File: config.mk
export PLATFORM = ihp-sg13g2
export DESIGN_NAME = spi_flash_reader
export DESIGN_NICKNAME = d
export VERILOG_FILES = /design/src/rtl/spi_flash_reader.sv
export SDC_FILE = /design/constraint.sdc
export NUM_CORES = 1
export LEC_CHECK = 0
export BUFFER_PORTS_ARGS = -buffer_cell sg13g2_buf_2
export CELL_PAD_IN_SITES_DETAIL_PLACEMENT = 0
export CELL_PAD_IN_SITES_GLOBAL_PLACEMENT = 2
export CORE_MARGIN = 17
export CORE_UTILIZATION = 30
export CTS_CLUSTER_DIAMETER = 150
export CTS_CLUSTER_SIZE = 8
export DETAILED_ROUTE_END_ITERATION = 8
export PLACE_DENSITY = 0.63
export SETUP_SLACK_MARGIN = 0.5
export SYNTH_ARGS = -nofsm -noshare
export SYNTH_HDL_FRONTEND = slang
export SYNTH_SLANG_ARGS = --single-unit
export TNS_END_PERCENT = 30
File: constraint.sdc
create_clock -name clk -period 2.3 [get_ports clk]
set_clock_uncertainty 0.2 [all_clocks]
set_input_delay 0.115 -clock clk [delete_from_list [all_inputs] [get_ports clk]]
set_output_delay 0.115 -clock clk [all_outputs]
set_load 0.005 [all_outputs]
File: src/rtl/spi_flash_reader.sv
// SPI mode-0 READ (0x03) master for the external serial flash.
// Streams 1..256 received bytes out on a valid/ready byte port.
module spi_flash_reader #(
  parameter int CLK_DIV = 2
) (
  input  logic        clk,
  input  logic        rst_n,
  input  logic        start,
  input  logic [23:0] addr,
  input  logic [7:0]  len,
  output logic        busy,
  output logic        done,
  output logic [7:0]  rd_data,
  output logic        rd_valid,
  input  logic        rd_ready,
  output logic        spi_cs_n,
  output logic        spi_sclk,
  output logic        spi_mosi,
  input  logic        spi_miso
);

  localparam int DW = (CLK_DIV > 1) ? $clog2(CLK_DIV) : 1;
  localparam logic [DW-1:0] DIV_LAST = DW'(CLK_DIV - 1);

  typedef enum logic [2:0] {
    IDLE,
    CMD,
    DATA,
    HOLD,
    FINISH
  } state_t;

  state_t        state;
  logic [DW-1:0] div_cnt;
  logic [4:0]    bit_cnt;
  logic [7:0]    byte_cnt;
  logic [31:0]   shreg;
  logic [7:0]    rx;

  logic half_end;
  logic drain;
  logic last_byte;

  // Divider terminal count, output-slot free, final-byte flag.
  always_comb begin
    half_end  = (div_cnt == DIV_LAST);
    drain     = !rd_valid || rd_ready;
    last_byte = (byte_cnt == 8'd1);
  end

  // Transaction FSM; every output is a register here.
  always_ff @(posedge clk or negedge rst_n) begin
    if (!rst_n) begin
      state    <= IDLE;
      div_cnt  <= '0;
      bit_cnt  <= '0;
      byte_cnt <= '0;
      shreg    <= '0;
      rx       <= '0;
      busy     <= 1'b0;
      done     <= 1'b0;
      rd_data  <= '0;
      rd_valid <= 1'b0;
      spi_cs_n <= 1'b1;
      spi_sclk <= 1'b0;
      spi_mosi <= 1'b0;
    end else begin
      if (rd_valid && rd_ready) begin
        rd_valid <= 1'b0;
      end
      unique case (state)
        IDLE: begin
          done <= 1'b0;
          busy <= 1'b0;
          // done still high means the previous job just ended
          if (start && !done) begin
            state    <= CMD;
            busy     <= 1'b1;
            byte_cnt <= len;
            shreg    <= {7'h03, addr, 1'b0};
            spi_mosi <= 1'b0;
            spi_cs_n <= 1'b0;
            spi_sclk <= 1'b0;
            div_cnt  <= '0;
            bit_cnt  <= '0;
          end
        end
        CMD: begin
          if (half_end) begin
            div_cnt <= '0;
            if (!spi_sclk) begin
              spi_sclk <= 1'b1;
            end else begin
              spi_sclk <= 1'b0;
              if (bit_cnt == 5'd31) begin
                bit_cnt  <= '0;
                spi_mosi <= 1'b0;
                state    <= DATA;
              end else begin
                bit_cnt  <= bit_cnt + 5'd1;
                spi_mosi <= shreg[31];
                shreg    <= {shreg[30:0], 1'b0};
              end
            end
          end else begin
            div_cnt <= div_cnt + DW'(1);
          end
        end
        DATA: begin
          if (half_end) begin
            div_cnt <= '0;
            if (!spi_sclk) begin
              spi_sclk <= 1'b1;
              rx       <= {rx[6:0], spi_miso};
            end else begin
              spi_sclk <= 1'b0;
              if (bit_cnt != 5'd7) begin
                bit_cnt <= bit_cnt + 5'd1;
              end else begin
                bit_cnt <= '0;
                if (drain) begin
                  rd_data  <= rx;
                  rd_valid <= 1'b1;
                  byte_cnt <= byte_cnt - 8'd1;
                  if (last_byte) begin
                    spi_cs_n <= 1'b1;
                    state    <= FINISH;
                  end
                end else begin
                  state <= HOLD;
                end
              end
            end
          end else begin
            div_cnt <= div_cnt + DW'(1);
          end
        end
        HOLD: begin
          // rd_valid is known high here, so ready alone drains it
          if (rd_ready) begin
            rd_data  <= rx;
            rd_valid <= 1'b1;
            byte_cnt <= byte_cnt - 8'd1;
            div_cnt  <= '0;
            if (last_byte) begin
              spi_cs_n <= 1'b1;
              state    <= FINISH;
            end else begin
              state <= DATA;
            end
          end
        end
        FINISH: begin
          if (rd_valid && rd_ready) begin
            done  <= 1'b1;
            state <= IDLE;
          end
        end
        default: begin
          state <= IDLE;
        end
      endcase
    end
  end

endmodule

# ---- Word level (Yosys, flattened, before mapping)
# Cells that the tools add are included.
dict set report classes {
  n_addsub 3
  eq_ne 20
  n_reduce_logical 24
  n_mux 67
  n_bitwise 1
}
# op n
set op_table {}
lappend op_table {{$mux W32} 4}
lappend op_table {{$mux W8} 11}
lappend op_table {{$pmux W32 S2} 1}
lappend op_table {{$mux W3} 12}
lappend op_table {{$mux W5} 7}
lappend op_table {{$pmux W8 S3} 1}
lappend op_table {{$mux W1} 22}
lappend op_table {{$ne A2 B2 Y1 const B} 11}
lappend op_table {{$pmux W8 S2} 1}
lappend op_table {{$pmux W3 S5} 1}
lappend op_table {{$pmux W5 S3} 1}
lappend op_table {{$reduce_and A6 Y1} 2}
lappend op_table {{$reduce_and A10 Y1} 1}
lappend op_table {{$reduce_and A3 Y1} 3}
lappend op_table {{$reduce_bool A3 Y1} 3}
lappend op_table {{$eq A8 B1 Y1 const B} 1}
lappend op_table {{$pmux W1 S2} 4}
lappend op_table {{$reduce_bool A2 Y1} 4}
lappend op_table {{$sub A8 B1 Y8 const B} 1}
lappend op_table {{$reduce_and A7 Y1} 1}
lappend op_table {{$eq A3 B2 Y1 const B} 2}
lappend op_table {{$pmux W1 S3} 2}
lappend op_table {{$add A5 B1 Y5 const B} 1}
lappend op_table {{$eq A5 B5 Y1 const B} 1}
lappend op_table {{15 further kinds} 17}
dict set report word_totals {
  out_inout_bits 14
  input_bits 37
  regBits 71
  word_cells 128
}

# ---- Depth between registers and ports, before layout
# Gate-level depths: netlist of the first run.
dict set report depth {
  ltp_word 7
  depth_mapped 9
  depth_no_buf 5
}

# ---- Worst setup path before layout of the first run
# OpenSTA, ideal clock, no wires.
dict set report synth_timing {
  kind {reg-to-reg}
  start {register spi_sclk}
  end {register state[0]}
  path_buffers 1
  path_stages_with_launch 7
  setup_ns 0.117
  path_slack_ns 0.903
  t_required_ns 1.983
  arrival_ns 1.080
  period_less_slack_ns 1.397
  path_cell_list {dfrbpq_1 and2_1 buf_4 nand3_1 a221oi_1 and4_1 a21o_1}
}
dict set report synth_via {
  elab_chain_len 2
  word_cells_on_any_way 3
  cone_classes {2 x eq/ne; 1 x reduce/logical}
}
# element line_no
set synth_rtl {}
lappend synth_rtl {{start: declaration} 17} ;# output logic spi_sclk,
lappend synth_rtl {{start signal: assignment} 65} ;# spi_sclk <= 1'b0;
lappend synth_rtl {{start signal: assignment} 83} ;# spi_sclk <= 1'b0;
lappend synth_rtl {{start signal: assignment} 92} ;# spi_sclk <= 1'b1;
lappend synth_rtl {{$ne A2 B2 Y1 (no source line)} n/a}
lappend synth_rtl {{$reduce_and A10 Y1 (no source line) (*)} n/a}
lappend synth_rtl {{end signal: assignment} 54} ;# state <= IDLE;
lappend synth_rtl {{end signal: assignment} 77} ;# state <= CMD;
lappend synth_rtl {{end signal: assignment} 98} ;# state <= DATA;
lappend synth_rtl {{end: declaration} 33} ;# state_t state;
# Mark *: on every way between the ends. The rest lies on a longest branch, timed or not.
# A chain may end at the register's enable or synchronous reset.

# ---- Worst setup path in the final report of the first run
dict set report layout_timing {
  start {register state[1]}
  end {register byte_cnt[4]}
}
dict set report layout_via {
  elab_chain_len 3
  word_cells_on_any_way 12
  cone_classes {8 x eq/ne; 1 x mux; 3 x reduce/logical}
}
# element line_no
set layout_rtl {}
lappend layout_rtl {{$eq A3 B2 Y1 / $logic_not A3 Y1 (equally long branches)} 71} ;# unique case (state)
lappend layout_rtl {{$ne A2 B2 Y1 (no source line) / $reduce_bool A3 Y1 (equally long branches)} n/a}
lappend layout_rtl {{$reduce_and A7 Y1 (no source line)} n/a}
lappend layout_rtl {{end signal: assignment} 79} ;# byte_cnt <= len;
lappend layout_rtl {{end signal: assignment} 124} ;# byte_cnt <= byte_cnt - 8'd1;
lappend layout_rtl {{end signal: assignment} 143} ;# byte_cnt <= byte_cnt - 8'd1;
lappend layout_rtl {{end: declaration} 36} ;# logic [7:0] byte_cnt;
# Several ways; a longest one is shown, not always the timed one.

==> results of run 1 <==
## metal layers
layer / global-route usage, % / wire length, um / vias to the layer above / share of wire, %
Metal5: 0 / 0 / - / 0
Metal4: 0.0537 / 106 / 0 / 0.87
Metal3: 8.68 / 5670 / 27 / 46
Metal2: 12.2 / 6440 / 1283 / 53
Metal1: - / - / 1500 / -
## Yosys cell counts
| cell type | n |
|---|---|
| nor2_1 | 16 |
| nor2b_1 | 4 |
| nand2_1 | 18 |
| dfrbpq_1 | 70 |
| a221oi_1 | 4 |
| nor4_2 | 2 |
| nor3_1 | 6 |
| buf_4 | 4 |
| nand3_1 | 11 |
| nor4_1 | 2 |
| or4_1 | 1 |
| nand2_2 | 3 |
| buf_8 | 4 |
| a21oi_1 | 14 |
| buf_16 | 2 |
| o21ai_1 | 31 |
| mux2_2 | 9 |
| buf_2 | 4 |
| inv_1 | 20 |
| and3_1 | 5 |
| buf_1 | 5 |
| nand4_1 | 4 |
| and4_1 | 3 |
| nand2b_1 | 8 |
| a21oi_2 | 1 |
| mux2_1 | 54 |
| and2_1 | 5 |
| nand3b_1 | 4 |
| a21o_1 | 11 |
| nor2_2 | 2 |
| a22oi_1 | 9 |
## flip-flops by register name (all words and copies together), names as in the netlist
register	flops
div_cnt	1
rd_valid	1
rx	8
rd_data	8
state	3
spi_cs_n	1
byte_cnt	8
spi_sclk	1
busy	1
spi_mosi	1
done	1
shreg	31
bit_cnt	5
## worst max-delay path by stage
stage | cells after the start | endpoint | startpoint
after floorplan | 6 | state[0]$_DFFE_PN0P_ | spi_sclk$_DFFE_PN0P_
after global placement | 6 | rd_data[1]$_DFFE_PN0P_ | state[1]$_DFFE_PN0P_
after detailed placement | 6 | byte_cnt[7]$_DFFE_PN0P_ | spi_sclk$_DFFE_PN0P_
after CTS | 6 | rd_data[1]$_DFFE_PN0P_ | state[1]$_DFFE_PN0P_
after global routing | 7 | byte_cnt[1]$_DFFE_PN0P_ | state[1]$_DFFE_PN0P_
final | 6 | byte_cnt[4]$_DFFE_PN0P_ | state[1]$_DFFE_PN0P_
## cell type report
class / instances / area, um^2
clock buffer: 17 / 749
clock inverter: 10 / 54.4
fill: 1318 / 12800
inverter: 20 / 109
multi-input combinational: 227 / 2770
sequential: 70 / 3430
timing repair buffer: 121 / 1300
## cell usage in the layout, fill, tap and decap left out, types with 8 or more instances in the layout
cell type / Yosys / layout
dfrbpq_1: 70 / 70
o21ai_1: 31 / 31
mux2_2: 9 / 9
nand2b_1: 8 / 8
nor2_1: 16 / 16
nand3_1: 11 / 11
nand2_1: 18 / 18
a21o_1: 11 / 11
a21oi_1: 14 / 14
inv_1: 20 / 30
dlygate4sd3_1: 0 / 35
a22oi_1: 9 / 9
buf_16: 2 / 16
buf_1: 5 / 34
buf_2: 4 / 51
mux2_1: 54 / 54
## cells by family (layout without fill, tap and decap cells)
kind of cell           Yosys count  count (layout)  share of synthesized area [%]
AOI/OAI and AO/OA               70              70                           10.8
buffers and inverters           39             168                           6.41
DFF                             70              70                           51.8
muxes                           63              63                           17.5
and+or+nand+nor                 94              94                           13.5
## through the flow
stage / worst slack (ns) / hold slack [ns] / utilization [%] / power, mW
after global routing: 0.426 / 0.0494 / 39.6 / 5.60
final: 0.639 / 0.0313 / 39.6 / 5.32
after detailed placement: 0.461 / 0.0778 / 32.9 / 3.79
after global placement: 0.508 / 0.0730 / 32.9 / 3.80
after floorplan: 0.903 / 0.0120 / - / 3.56
after CTS: 0.561 / 0.0298 / 39.5 / 5.35
## critical path, cell delays in order (launching register included)
cell and delay (ns):
dfrbpq_1 0.25, buf_1 0.19, inv_1 0.17, nor2_2 0.20, buf_1 0.22, mux2_1 0.20
a21o_1 0.11
## where the power goes
| part | switching [mW] | total (mW) | internal (mW) |
|---|---|---|---|
| clock network | 0.436 | 1.49 | 1.05 |
| logic | 0.648 | 1.40 | 0.753 |
| registers | 0.187 | 2.43 | 2.24 |
| total | 1.27 | 5.32 | 4.05 |
## repair_timing
| item | in CTS | in global routing |
|---|---|---|
| endpoints found under the setup margin | 4 | 12 |
| setup buffers | 3 | 1 |
| pin swaps | 1 | 0 |
| endpoints found under the hold margin | 39 | 0 |
| hold buffers | 35 | 0 |
==> metrics.yaml, run 1 <==
worst_hold_path:
  hp-class: "input pin to flip-flop"
  worst_hold_startpoint: "start"
  hold_path_end: "shreg[1]$_DFFE_PN0P_"
  worstHoldPathCells: 5
worst_setup_path:
  startpoint_type: "flip-flop"
  r2r_start: "state[1]$_DFFE_PN0P_"
  r2r_slack_ns: 0.64
  r2r-end: "byte_cnt[4]$_DFFE_PN0P_"
  cp-end-kind: "flip-flop"
  cp.required_ns: 2.28
  crit_arrival_ns: 1.64
  cp_max_fo: 8
  critPathKind: "flip-flop to flip-flop"
  reg2reg_depth: 6
grt:
  first_global_vias: 3046
  grt_first_pass_wirelength_um: 19500
  grt_overflow_total: 0
  track_usage_pct: 5.14
  grt_max_degree: 17
  antenna_found_initial: 0
timing:
  finalHoldViolations: 0
  rsz0062_at_grt: "yes"
  fanout_violations: 1
  period_share_pct: 72.2
  setup_viol: 0
  worst_pin_slew_ns: 0.544
  period_needed_ns: 1.66
  fmax_mhz: 602
  slew_headroom_pct: 78.3
  slew_viol_final: 0
  tns_ns: 0
clock_network:
  clkLatencyLatePin_ns: 0.29
  clockRootBuffer: "buf_8"
  clockBufferDepth: 2
  cts_resized: 0
  htree_num_levels: 4
  cts_tree: "done"
  cts_buffers: 17
  clkSlewWorstSetupHoldPaths_ns: 0.03
  clock_sinks: 70
power:
  peakVddDrop_uv: 6620
  pwr_density_cell_nw_per_um2: 632
  power_leakage_nw: 862
cells_and_area:
  diodes: 0
  areaGrowthSynthToFinish_pct: 27.1
  drive_gt1_share_pct: 18.5
  fin_area_um2: 8420
  nets: 494
  finalNonFillerCells: 465
logic_synthesis:
  synth_cell_types: 31
  seq_area_frac_synth_pct: 51.8
  yosysTopAreaCellShare_pct: 51.8
  ys_ff_latch: 70
  yosys_warnings: 1
  synth_top_area_cell: "dfrbpq_1"
  syn_inst: 336
  synth.area.top_cells: "dfrbpq_1, mux2_1, o21ai_1, mux2_2, a21o_1"
  syn_avg_cell_area_um2: 19.7
  synth_nets: 373
  netlist_area_um2: 6620
die:
  ios: 51
  die_w_um: 183
  taps: 0
  fp.coreArea_um2: 21200
  dieArea_um2: 33300
  rows: 38
  die_h_um: 183
  start_util_pct: 31.2
route:
  viasPerCell: 6.04
  drtAntennaViolNets: 0
  wirelength_um: 12200
  dr.pass1.iters: 4
  remaining_drc_errors: 0
  drt_iter0_drc: 119
  wl_per_cell_um: 26.3
  via_count: 2810
placed_design:
  portBuffers: 50
  placed_area_um2: 6990
  post-dp-hpwl_um: 8980
  gp_congestion: 0.456
  place_inst: 399
outcome:
  violations: "max-fanout violations"
  status: "finished, violations left"
job:
  drv_cap: 0
Note: power is estimated with default switching activity, not from simulation.
==> run 2, diff against run 1 <==
==> constraint.sdc (replaced) <==
create_clock -name clk -period 1.7 [get_ports clk]
set_clock_uncertainty 0.2 [all_clocks]
set_input_delay 0.085 -clock clk [delete_from_list [all_inputs] [get_ports clk]]
set_output_delay 0.085 -clock clk [all_outputs]
set_load 0.005 [all_outputs]
==> metrics.yaml, run 2 (synthesis gave the netlist of run 1 again) <==
route:
  wirelength_um: 13000  # was 12200 um
  wl_per_cell_um: 25.5  # was 26.3 um
  viasPerCell: 5.77  # was 6.04
  wl_metal4_um: 159  # was 106 um
  wl_metal2_um: 7330  # was 6440 um
  drt_iter0_drc: 130  # was 119
  dr.pass1.iters: 5  # was 4
  drtAntennaViolNets: 0  # unchanged
  remaining_drc_errors: 0  # unchanged
  metal3_length_um: 5540  # was 5670 um
  via_count: 2951  # was 2810
cells_and_area:
  drive_gt1_share_pct: 27.0  # was 18.5%
  finalNonFillerCells: 511  # was 465
  areaGrowthSynthToFinish_pct: 36.7  # was 27.1%
  nets: 540  # was 494
  fillers: 1295  # was 1318
  final_common_cell: "buf_2"  # was dfrbpq_1
  largest_reg_flops: 31  # unchanged
  top_register: "shreg"  # unchanged
  diodes: 0  # unchanged
  final_cell_mix: "buf_2, dfrbpq_1, buf_1"  # was dfrbpq_1, mux2_1, buf_2
placed_design:
  post-dp-hpwl_um: 8980  # about the same
  place_inst: 408  # was 399
  portBuffers: 50  # unchanged
  gp_congestion: 0.472  # was 0.456
timing:
  finalHoldViolations: 1  # was 0
  hold_ws_ns: -0.00632  # was 0.0313 ns
  rsz0062_at_grt: "yes"  # unchanged
  fanout_violations: 1  # unchanged
  period_share_pct: 83.4  # was 72.2%
  slew_headroom_pct: 89.9  # was 78.3%
  slew_viol_final: 0  # unchanged
  tns_ns: 0  # unchanged
  period_needed_ns: 1.42  # was 1.66 ns
  fmax_mhz: 705  # was 602 MHz
  worst_pin_slew_ns: 0.254  # was 0.544 ns
  setup_viol: 0  # unchanged
outcome:
  violations: "negative hold slack, max-fanout violations"  # was max-fanout violations
  status: "finished, violations left"  # unchanged
job:
  drv_cap: 0  # unchanged
power:
  power_leakage_nw: 831  # was 862 nW
  intPower_mw: 5.83  # was 4.05 mW
  p_clk_share_pct: 26.4  # was 28.0%
  p_comb_share_pct: 31.0  # was 26.3%
  pwr_density_cell_nw_per_um2: 848  # was 632 nW/um^2
  p_switching_mw: 1.84  # was 1.27 mW
  power_frac_seq_pct: 42.6  # was 45.7%
  peakVddDrop_uv: 11200  # was 6620 uV
  swShare_pct: 24.0  # was 23.9%
grt:
  grt_max_degree: 17  # unchanged
  antenna_found_initial: 0  # unchanged
  track_usage_pct: 5.41  # was 5.14%
  grt_first_pass_wirelength_um: 20700  # was 19500 um
  grt_overflow_total: 0  # unchanged
  first_global_vias: 3262  # was 3046
worst_setup_path:
  cp-end-kind: "flip-flop"  # unchanged
  cp.required_ns: 1.67  # was 2.28 ns
  crit_arrival_ns: 1.39  # was 1.64 ns
  cp_max_fo: 4  # was 8
  critPathKind: "flip-flop to flip-flop"  # unchanged
  reg2reg_depth: 8  # was 6
  startpoint_type: "flip-flop"  # unchanged
worst_hold_path:
  hp-class: "input pin to flip-flop"  # unchanged
  worstHoldPathCells: 5  # unchanged
die:
  rows: 38  # unchanged
  taps: 0  # unchanged
  dieArea_um2: 33300  # unchanged
  die_w_um: 183  # unchanged
  start_util_pct: 31.2  # unchanged
  die_h_um: 183  # unchanged
  ios: 51  # unchanged
  fp.coreArea_um2: 21200  # unchanged
clock_network:
  clock_sinks: 70  # unchanged
  clockBufferDepth: 2  # unchanged
  htree_num_levels: 4  # unchanged
  clkLatencyLatePin_ns: 0.30  # was 0.29 ns
  cts_tree: "done"  # unchanged
  cts_buffers: 17  # unchanged
  clockRootBuffer: "buf_8"  # unchanged
  clkSlewWorstSetupHoldPaths_ns: 0.03  # about the same
[run 2: cell types whose count changed in the layout (fill, tap and decap cells not counted), moves of 2 or more]
cell      change
a21oi_2       +2
nor4_1        -2
and2_2        +2
buf_1        +21
dfrbpq_2     +13
nand2b_1      -3
a21oi_1       -2
and2_1        -2
nor4_2        +2
buf_4         +2
dfrbpq_1     -13
buf_8        +11
nand2b_2      +3
buf_2        +12
[run 2: critical path: stages (launching register included)]
cell and delay (ns):
dfrbpq_2 0.20, nor2_2 0.07, buf_1 0.09, nand3_1 0.09, buf_4 0.10, a221oi_1 0.16, buf_2 0.14, and4_1 0.16
a21o_1 0.08
[run 2: what timing repair did]
| item | 4_1_cts | 5_1_grt |
|---|---|---|
| endpoints found under the setup margin | 67 | 66 |
| pin swaps | 20 | 8 |
| endpoints found under the hold margin | 46 | 0 |
| hold buffers | 35 | 0 |
| setup buffers | 29 | 12 |
| gates resized for setup | 28 | 20 |
[run 2: per-layer routing]
layer   share of wire (%)  track usage, %  vias to the layer above
Metal2                 56            13.7                     1318
Metal3                 43            8.50                       34
Metal1                  -               -                     1599
Metal4                1.2               0                        0
Metal5                  0               0                        -
[run 2: cell type report]
| class | count | area [um^2] | share of cell area, % |
|---|---|---|---|
| sequential | 70 | 3450 | 38.1 |
| multi-input combinational | 227 | 2830 | 31.3 |
| timing repair buffer | 167 | 1850 | 20.5 |
| clock buffer | 17 | 749 | 8.27 |
| inverter | 20 | 114 | 1.26 |
| clock inverter | 10 | 54.4 | 0.601 |
[run 2: worst paths after layout]
check	slack, ns	endpoint	start
max in group asynchronous	0.65	byte_cnt[3]$_DFFE_PN0P_	rst_n
max	0.28	state[0]$_DFFE_PN0P_	bit_cnt[4]$_DFFE_PN0P_
max reg2reg	0.28	state[0]$_DFFE_PN0P_	bit_cnt[4]$_DFFE_PN0P_
min in group asynchronous	0.16	shreg[13]$_DFFE_PN0P_	rst_n
min reg2reg	0.09	shreg[28]$_DFFE_PN0P_	shreg[27]$_DFFE_PN0P_
min	-0.006	shreg[1]$_DFFE_PN0P_	start
[run 2: power groups by stage]
stage          registers, mW  clock network, mW  logic [mW]
2_1_floorplan           3.23                  0        1.59
3_3_place_gp            3.31                  0        1.92
3_5_place_dp            3.31                  0        1.92
4_1_cts                 3.27               2.06        2.26
5_1_grt                 3.32               2.13        2.62
6_report                3.27               2.02        2.38
[run 2: through the flow]
step           power, mW  setup slack [ns]  instance area [um^2]  hold WS, ns  utilization [%]
6_report            7.68             0.283                  9060     -0.00632             42.6
5_1_grt             8.07             0.203                  9060       0.0335             42.6
3_3_place_gp        5.22             0.102                  7120       0.0627             33.5
2_1_floorplan       4.82             0.357                  6630      -0.0180                -
4_1_cts             7.59             0.313                  8870      -0.0251             41.8
3_5_place_dp        5.23            0.0998                  7120       0.0657             33.5
